**src/rtl/icu_seq.sv**
```systemverilog
// rtl/icu_seq.sv - interrupt control sequencer: latches requests, pushes PC/flags, vectors fetch.
// Optional nested acceptance is enabled by defining ICU_NESTING_EN.
module icu_seq #(
  parameter int                  NUM_IRQ      = 4,
  parameter int                  PC_WIDTH     = 32,
  parameter logic [PC_WIDTH-1:0] VEC_BASE     = '0,
  parameter int                  VEC_STRIDE   = 2,
  parameter int                  DRAIN_CYCLES = 3
) (
  input  logic                clk,
  input  logic                rst_n,
  input  logic [NUM_IRQ-1:0]  irq,
  input  logic [NUM_IRQ-1:0]  irq_mask,
  input  logic                int_en,
  input  logic                rti,
  output logic                int_flag,
  output logic                fetch_stall,
  output logic [3:0]          alu_function,
  output logic                branch,
  output logic                DMW,
  output logic                stack_operation,
  output logic                push_pop,
  output logic                write_sp,
  output logic                save_sel,
  output logic [PC_WIDTH-1:0] vector_addr,
  output logic [NUM_IRQ-1:0]  irq_ack,
  output logic [NUM_IRQ-1:0]  in_service
);

  localparam int ID_W  = 4;
  localparam int CNT_W = (DRAIN_CYCLES > 1) ? $clog2(DRAIN_CYCLES) : 1;

  typedef enum logic [2:0] {IDLE, DRAIN, PUSH_PC, PUSH_FLG, VECTOR} state_t;

  state_t              state, state_d;
  logic [NUM_IRQ-1:0]  irq_q, pending, eligible, rise, rti_clear, id_onehot;
  logic [ID_W-1:0]     winner, svc_low, id;
  logic [CNT_W-1:0]    cnt;
  logic                any_elig, any_svc, allow, accept, push;
  logic [PC_WIDTH-1:0] vec;

  assign rise      = irq & ~irq_q;
  assign eligible  = pending & ~irq_mask;
  // Isolate the lowest set in-service bit; zero when nothing is in service.
  assign rti_clear = rti ? (in_service & (~in_service + NUM_IRQ'(1))) : '0;
  assign id_onehot = NUM_IRQ'(1) << id;
  assign vec       = VEC_BASE + PC_WIDTH'(id) * PC_WIDTH'(VEC_STRIDE);

  always_comb begin
    winner   = '0;
    any_elig = 1'b0;
    svc_low  = '0;
    any_svc  = 1'b0;
    for (int i = NUM_IRQ - 1; i >= 0; i--) begin
      if (eligible[i]) begin
        winner   = ID_W'(i);
        any_elig = 1'b1;
      end
      if (in_service[i]) begin
        svc_low = ID_W'(i);
        any_svc = 1'b1;
      end
    end
  end

`ifdef ICU_NESTING_EN
  assign allow = !any_svc || (winner < svc_low);
`else
  assign allow = !any_svc;
`endif

  // A coincident rti takes precedence; acceptance is re-evaluated next cycle.
  assign accept = (state == IDLE) && !rti && int_en && any_elig && allow;

  always_comb begin
    state_d = state;
    case (state)
      IDLE:     if (accept) state_d = DRAIN;
      DRAIN:    if (cnt == '0) state_d = PUSH_PC;
      PUSH_PC:  state_d = PUSH_FLG;
      PUSH_FLG: state_d = VECTOR;
      VECTOR:   state_d = IDLE;
      default:  state_d = IDLE;
    endcase
  end

  assign push = (state_d == PUSH_PC) || (state_d == PUSH_FLG);

  always_ff @(posedge clk or negedge rst_n) begin
    if (!rst_n) begin
      state           <= IDLE;
      irq_q           <= '0;
      pending         <= '0;
      in_service      <= '0;
      id              <= '0;
      cnt             <= '0;
      int_flag        <= 1'b0;
      fetch_stall     <= 1'b0;
      alu_function    <= 4'b0000;
      branch          <= 1'b0;
      DMW             <= 1'b0;
      stack_operation <= 1'b0;
      push_pop        <= 1'b0;
      write_sp        <= 1'b0;
      save_sel        <= 1'b0;
      vector_addr     <= '0;
      irq_ack         <= '0;
    end else begin
      state      <= state_d;
      irq_q      <= irq;
      pending    <= (pending & ~irq_ack) | rise;
      in_service <= (in_service & ~rti_clear) | ((state_d == VECTOR) ? id_onehot : '0);
      if (accept) begin
        id  <= winner;
        cnt <= CNT_W'(DRAIN_CYCLES - 1);
      end else if (state == DRAIN && cnt != '0) begin
        cnt <= cnt - CNT_W'(1);
      end
      // Outputs are decoded from the state being entered so they line up with it.
      int_flag        <= state_d != IDLE;
      fetch_stall     <= (state_d == DRAIN) || push;
      alu_function    <= (push || state_d == VECTOR) ? 4'b0100 : 4'b0000;
      branch          <= state_d == VECTOR;
      DMW             <= push;
      stack_operation <= push;
      push_pop        <= push;
      write_sp        <= push;
      save_sel        <= state_d == PUSH_FLG;
      vector_addr     <= (state_d == VECTOR) ? vec : '0;
      irq_ack         <= (state_d == VECTOR) ? id_onehot : '0;
    end
  end

endmodule

```
**config.mk**
```make
export PLATFORM = asap7
export DESIGN_NAME = icu_seq
export DESIGN_NICKNAME = d
export VERILOG_FILES = /design/src/rtl/icu_seq.sv
export SDC_FILE = /design/constraint.sdc
export NUM_CORES = 1
export LEC_CHECK = 0
export BUFFER_PORTS_ARGS = -buffer_cell BUFx2_ASAP7_75t_R
export CORE_ASPECT_RATIO = 0.75
export CORE_MARGIN = 1
export CORE_UTILIZATION = 44
export CORNER = TC
export CTS_CLUSTER_DIAMETER = 40
export DETAILED_ROUTE_END_ITERATION = 8
export PLACE_DENSITY = 0.8
export SYNTH_ARGS = -nofsm -noshare
export SYNTH_HDL_FRONTEND = slang
export SYNTH_SLANG_ARGS = --single-unit
```
**constraint.sdc**
```tcl
# times in ps, capacitances in fF
create_clock -name clk -period 180 [get_ports clk]
set_input_delay 18 -clock clk [delete_from_list [all_inputs] [get_ports clk]]
set_output_delay 18 -clock clk [all_outputs]
set_load 2 [all_outputs]
```
==> summary.md, run 1 <==
| Metric | Value |
|---|---|
| Die Ht | roughly 7.9 um |
| Maximum count of clock buffers along a single path | 2 |
| Number of cells on the worst reg-to-reg path | 5 |
| Most instantiated cells after synthesis | BUFx2 (37), DFFASRHQNx1 (29), INVx1 (25), NOR2x1 (7) |
| Upper clock frequency limit | between 4000 and 5000 MHz |
| Final Non-Filler Cells | 290 |
| Routed wl M3 | 162 um |
| Family with the most delay on the worst path | flip-flops |
| Placed Instance Area | 25.5 um^2 |
| Reported leakage power | 23.5 nW |
| Setup Slack @ Placement | -29.4 ps |
| Peak VDD IR | between 0.007 and 0.008 V |
| I/O pin count | 64 |
| Port Buffer Count | 30 |
| Final Routed Wirelength | roughly 380 um |
| Delay of the slowest cell on the worst path | ~67 ps |
| CP Class | flip-flop to flip-flop |
| Antenna Violating Nets Remaining | 0 |
| Number of design rule violations left after detail routing | 0 |
| Average wire length per cell after detail routing | between 1 and 1.5 um |
| Top cell type's share of synthesized area | 53.3% |
| Final slew viol count | 0 |
| Mean number of vias per cell | approximately 5.2 |
| Share of synthesized area occupied by flip-flops and latches | between 50% and 60% |
| Largest fanout of any net on the critical path | 3 |
| Clk root buf | BUFx2 |
| Clock latency of the later-clocked register in the worst-skew pair | approximately 50 ps |
| Max H-tree Level | 2 |
| First DRT Iteration DRCs | 23 |
| Total track usage | a little over 6% |
| Max stage delay cell, worst path | DFFASRHQNx1 |
| Biggest area contributors in the synthesized netlist | DFFASRHQNx1 (53%), BUFx2 (13%), INVx1 (5.3%) |
| Clk_skew | 3.87 ps |
| Final Util | approximately 67% |
| Buffers and inverters on the worst path | 1 |
| Wire length of the first global-routing pass | approximately 610 um |
| Core box area | roughly 44 um^2 |
| Netlist area before placement | approximately 20 um^2 |
| Worst hold margin | -2.21 ps |
| Initial Utilization | a little under half |
| Post-CTS clock slew at the launch and capture registers of the worst setup and hold paths | 26 ps |
| Setup repair after global routing missed its margin | true |
| Sink Count | 29 |
| Final Hold Viols | 4 |
| Synthesized flop and latch total | 29 |
| Maximum number of pins on one net before global-route repair | 30 |
| Share of layout cells above drive strength 1 | between 40% and 50% |
| Maximum capacitance violations | 0 |
| Die Area | around 79 um^2 |
| M2 Routed Length | 136 um |
| Sum of overflow across all layers after global routing | 0 |
| Status | finished, violations left |
| Total number of vias | roughly 1500 |
| Nets | around 260 |
| Class of the tightest hold or removal check | primary input to asynchronous set/reset pin |
| Area of all placed cells without fillers | 29.7 um^2 |
| Final critical-path setup slack | -33.4 ps |
| Crit-path cells | BUFx3 -> AND2x4 -> AND5x2 -> OA211x2 -> AO21x1 |
| Placed wire-length estimate | around 290 um |
| Final setup violation count | 26 |
| Cell count after synthesis | 147 |
| Async set-or-reset flop fraction in the synthesized netlist | 100% |
| Slew HR | approximately three fifths |
| Violations in the final reports | negative hold slack, negative setup slack |
| # placed instances | approximately 260 |
| Post-Syn Area per Cell | about 0.14 um^2 |
| Worst setup EP type | flip-flop |
| Number of antenna repair diodes | 0 |
| Req. time, crit path | ~210 ps |
| Top FF cell, synth | DFFASRHQNx1 |
| Horizontal extent of the die | a little under 10 um |
| Vias in the first global route | ~1400 |
| Num CTS Buffers | 5 |
| WP depth | 5 |
| Layout area overhead | 43.8% |
| Number of standard-cell rows in the floorplan | 21 |
| Endpoint arrival time on the critical path | 246 ps |
| Fraction of the cycle the final worst path needs | 119% |
| M4 wire length | between 40 and 50 um |
| Area leader, netlist | DFFASRHQNx1 |
| TritonCTS clock tree | built |
| Final RePlAce weighted congestion | ~0.48 |
| Cell with the most instances after synthesis | BUFx2 |
| Number of distinct library cell variants in the gate-level netlist after synthesis | 25 |
| Min Tclk post-route | ~210 ps |
| Power per Cell Area | roughly 27000 nW/um^2 |
| Number of iterations in the first detailed-routing pass | 2 |
| Slew at the pin with the worst max-slew slack | between 100 and 150 ps |
| Crit start category | flip-flop |
| Yosys warning total | 1 |
[cell type report]
class,count,area [um^2]
inverters,27,1.33
flip-flops and latches,29,11.0
clock buffers,8,0.919
tie cells,62,2.71
well taps,42,1.22
fillers,249,14.7
repair buffers,70,6.36
multi-input cells,52,6.12
[final timing paths]
path / start / slack [ps] / end
min reg2reg: irq_q[0]$_DFF_PN0_ / 58 / pending[0]$_DFF_PN0_
max: write_sp$_DFF_PN0_ / -33 / id[1]$_DFFE_PN0P_
min in group clk: irq_mask[1] / 5 / id[0]$_DFFE_PN0P_
min: rst_n / -2 / write_sp$_DFF_PN0_
max reg2reg: write_sp$_DFF_PN0_ / -33 / id[1]$_DFFE_PN0P_
max in group asynchronous: rst_n / 148 / alu_function[2]$_DFF_PN0_
[worst register-to-register path, stage by stage, from the launching register on]
cell,delay (ps)
DFFASRHQNx1,67
BUFx3,24
AND2x4,18
AND5x2,44
OA211x2,29
AO21x1,16
[layer usage]
layer  up-vias  share of wire (%)  track usage, %
M1         563                  -               -
M2         780                 36            12.8
M3         112                 42            10.7
M4          50                 11            3.46
M5           0                 10            4.02
M6           0                  0               0
M7           -                  0               0
[sequential cells by signal, summed over array words and instances, names as in the netlist]
signal and flops:
alu_function 1, int_flag 1, state 2, save_sel 1, pending 4, fetch_stall 1
in_service 4, cnt 2, id 2, write_sp 1, irq_ack 4, irq_q 4
vector_addr 2
[timing repair]
action,in CTS,in global routing
pin swaps,8,0
setup buffers,9,2
hold buffers,13,2
endpoints found under the hold margin,38,2
gates resized for setup,34,4
gates cloned,0,0
endpoints found under the setup margin,25,28
[cell families (layout without fill, tap and decap cells)]
logic type      count (synthesis)  in the layout  synth area share (%)
buf+inv                        64            105                  19.1
compound gates                 19             19                  10.0
simple gates                   33             33                  17.1
other cells                     2             62                 0.424
flops                          29             29                  53.3
[power by group]
group          switching [mW]  leakage (nW)  internal [mW]
sequential             0.0389          4.77          0.224
combinational           0.171          17.6          0.220
clock                  0.0633          1.13         0.0882
[stage by stage]
step	power (mW)	TNS [ps]	hold slack (ps)
3_3_place_gp	0.569	-228	24.6
5_1_grt	0.832	-631	0.698
4_1_cts	0.797	-488	0.411
2_1_floorplan	0.486	-257	-3.16
6_report	0.806	-501	-2.21
3_5_place_dp	0.570	-271	24.6
[placed cells by master (no fill, tap or decap), drive strengths merged]
cell type and instances:
AND2 5, AND3 6, AND5 3, AO21 7, AO22 4, BUF 78, DFFASRHQN 29, INV 27
NAND2 3, NOR2 8, OA21 4, OA211 1, OAI21 2, OAI22 1, OR3 6, OR4 1
OR5 1, TIEHI 29, TIELO 33
(Power assumes the default switching activity.)
==> run 2, diff against run 1 <==
Settings changed: BUFFER_PORTS_ARGS -buffer_cell BUFx2_ASAP7_75t_R to unset, CORE_UTILIZATION 44 to 55, DONT_BUFFER_PORTS set to 1.
==> summary.md, run 2 (synthesis gave the netlist of run 1 again) <==
| Metric | Value |
|---|---|
| Maximum number of pins on one net before global-route repair | 22 (-27%) |
| Fraction of the cycle the final worst path needs | 118% (-0.35 points) |
| Maximum count of clock buffers along a single path | 2 (unchanged) |
| Wire length of the first global-routing pass | 679 um (+12%) |
| Launching point of the worst reg2reg path | in_service[2]$_DFF_PN0_ |
| Total track usage | 8.45% (+2.3 points) |
| Die Ht | 7.30 um (-7.9%) |
| Switching Share | 36.3% (+2.4 points) |
| Family with the most delay on the worst path | simple AND/OR/NAND/NOR gates |
| Min Tclk post-route | 213 ps (-0.638 ps) |
| Final Non-Filler Cells | 270 (-6.9%) |
| Final Hold Viols | 0 (-4) |
| TritonCTS clock tree | built |
| Placed wire-length estimate | 298 um (+3.7%) |
| Setup repair after global routing missed its margin | true |
| Number of iterations in the first detailed-routing pass | 3 (+1) |
| Core box area | 36.0 um^2 (-19%) |
| Post-CTS clock slew at the launch and capture registers of the worst setup and hold paths | 30 ps (+4 ps) |
| Number of antenna repair diodes | 0 (unchanged) |
| Final slew viol count | 0 (unchanged) |
| Vias in the first global route | 1523 (+6.4%) |
| Clk root buf | BUFx2 |
| Number of standard-cell rows in the floorplan | 19 (-9.5%) |
| CP Class | flip-flop to flip-flop |
| Layout area overhead | 34.7% |
| Antenna Violating Nets Remaining | 0 (unchanged) |
| WP depth | 5 (unchanged) |
| Final critical-path setup slack | -32.8 ps (+0.638 ps) |
| Delay of the slowest cell on the worst path | 64 ps (-3 ps) |
| Share of layout cells above drive strength 1 | 38.8% (-3.9 points) |
| Endpoint arrival time on the critical path | 247 ps (about the same) |
| M2 Routed Length | 129 um (-5.1%) |
| I/O pin count | 64 (unchanged) |
| Crit start category | flip-flop |
| Worst setup path startpoint | in_service[2]$_DFF_PN0_ |
| M4 wire length | 60 um (+40%) |
| Number of design rule violations left after detail routing | 0 (unchanged) |
| Violations in the final reports | negative setup slack |
| Req. time, crit path | 215 ps (+2 ps) |
| Maximum capacitance violations | 0 (unchanged) |
| Relative contribution of sequential cells to total power | 35.4% (+2.8 points) |
| Status | finished, violations left |
| Switching component of the power | 0.270 mW (-1.2%) |
| Crit-path cells | AND2x2 -> BUFx3 -> AND5x2 -> OA211x2 -> AO21x1 |
| # placed instances | 225 (-13%) |
| Total internal power | 0.474 mW (-11%) |
| Port Buffer Count | 0 (-100%) |
| Number of cells on the worst reg-to-reg path | 5 (unchanged) |
| Initial Utilization | 57.2% (+11 points) |
| Highest metal used | M5 |
| Reported leakage power | 20.4 nW (-13%) |
| Final RePlAce weighted congestion | 0.488 (+1.6%) |
| Num CTS Buffers | 5 (unchanged) |
| Max H-tree Level | 2 (unchanged) |
| Clock share of power | 19.7% (+0.9 points) |
| Sum of overflow across all layers after global routing | 0 (unchanged) |
| Worst hold stages | 4 |
| Largest fanout of any net on the critical path | 3 (unchanged) |
| Worst setup EP type | flip-flop |
| Final total power | 0.745 mW (-7.6%) |
| Horizontal extent of the die | 9.07 um (-8.4%) |
| Total number of vias | 1412 (-6.2%) |
| Class of the tightest hold or removal check | primary input to flip-flop |
| R2R Setup Slk | -33 ps (about the same) |
| Reg2reg end | id[1]$_DFFE_PN0P_ |
| Average wire length per cell after detail routing | 1.55 um (+18%) |
| Peak VDD IR | 0.00640 V (-17%) |
| Slew HR | 71.5% (+12 points) |
| Die Area | 66.2 um^2 (-16%) |
| Mean number of vias per cell | 5.23 (+0.77%) |
| Routed wl M3 | 199 um (+23%) |
| Capture point of the critical path | id[1]$_DFFE_PN0P_ |
| Clk_skew | 4.45 ps (+0.584 ps) |
| Power per Cell Area | 26800 nW/um^2 (-1.4%) |
| Final Routed Wirelength | 419 um (+9.7%) |
| Upper clock frequency limit | 4700 MHz (+0.30%) |
| Most used cells in the layout excluding fill and tap cells | TIELOx1 (33), BUFx2 (33), DFFASRHQNx1 (29), TIEHIx1 (29), INVx1 (21) |
| Sink Count | 29 (unchanged) |
| Nets | 243 (-6.2%) |
| First DRT Iteration DRCs | 21 (-8.7%) |
| Max stage delay cell, worst path | DFFASRHQNx1 |
| Part of the power in combinational logic | 44.9% (-3.7 points) |
| Buffers and inverters on the worst path | 1 (unchanged) |
| Final setup violation count | 26 (unchanged) |
| Slew at the pin with the worst max-slew slack | 91.4 ps (-38.2 ps) |
| Clock latency of the later-clocked register in the worst-skew pair | 51 ps (+2 ps) |
-- run 2: changes by cell type in the layout (fill, tap and decap cells not counted), moves of 2 or more --
cell / before / now
INVx4: 0 / 3
BUFx2: 41 / 33
BUFx8: 2 / 0
BUFx6f: 13 / 6
-- run 2: routing by layer --
metal  vias up  global-route usage, %
M3         110                   17.5
M6           0                      0
M7           -                      0
M4          33                   5.03
M5           0                   3.71
M2         738                   15.5
M1         531                      -
-- run 2: cell type report --
cell class              count  area [um^2]
flip-flops and latches     29         11.0
fillers                   172         8.24
multi-input cells          52         6.07
repair buffers             54         4.67
tie cells                  62         2.71
inverters                  27         1.37
well taps                  38         1.11
clock buffers               7        0.773
clock inverters             1       0.0875
-- run 2: tightest hold or removal path, delay by kind of cell --
kind                   cells  cell delay (ps)
AOI/OAI and AO/OA          2               22
buffers and inverters      2               34
-- run 2: repair_timing --
action                                  in CTS  in global routing
resized for setup                           18                  4
hold buffers                                27                  1
setup buffers                                8                  1
endpoints found under the setup margin      24                 26
pin swaps                                    3                  4
hold endpoints to repair                    40                  1
-- run 2: metrics by stage --
stage          setup slack, ps  utilization [%]  hold slack [ps]  area (um^2)  TNS, ps
2_1_floorplan            -25.4                -            -3.16         23.4     -257
3_3_place_gp             -27.4             64.8            -2.65         23.3     -237
3_5_place_dp             -30.3             64.8            -2.60         23.3     -244
4_1_cts                  -33.0             76.4             1.46         27.5     -472
5_1_grt                  -38.9             77.1             2.05         27.8     -649
6_report                 -32.8             77.1             4.80         27.8     -519
-- run 2: power groups by stage --
stage | sequential (mW) | clock, mW | combinational [mW]
finish | 0.264 | 0.147 | 0.334
global route | 0.266 | 0.153 | 0.348
CTS | 0.263 | 0.148 | 0.327
detailed placement | 0.269 | 0 | 0.263
global placement | 0.267 | 0 | 0.258
floorplan | 0.270 | 0 | 0.215
-- run 2: how the worst min path moves through the flow --
| stage | slack [ps] | to | startpoint |
|---|---|---|---|
| floorplan | -3 | alu_function[2]$_DFF_PN0_ | rst_n |
| global placement | -3 | pending[1]$_DFF_PN0_ | rst_n |
| detailed placement | -3 | pending[0]$_DFF_PN0_ | rst_n |
| CTS | 1 | cnt[0]$_DFFE_PN0P_ | int_en |
| global route | 2 | id[0]$_DFFE_PN0P_ | irq_mask[0] |
| finish | 5 | id[0]$_DFFE_PN0P_ | irq_mask[0] |
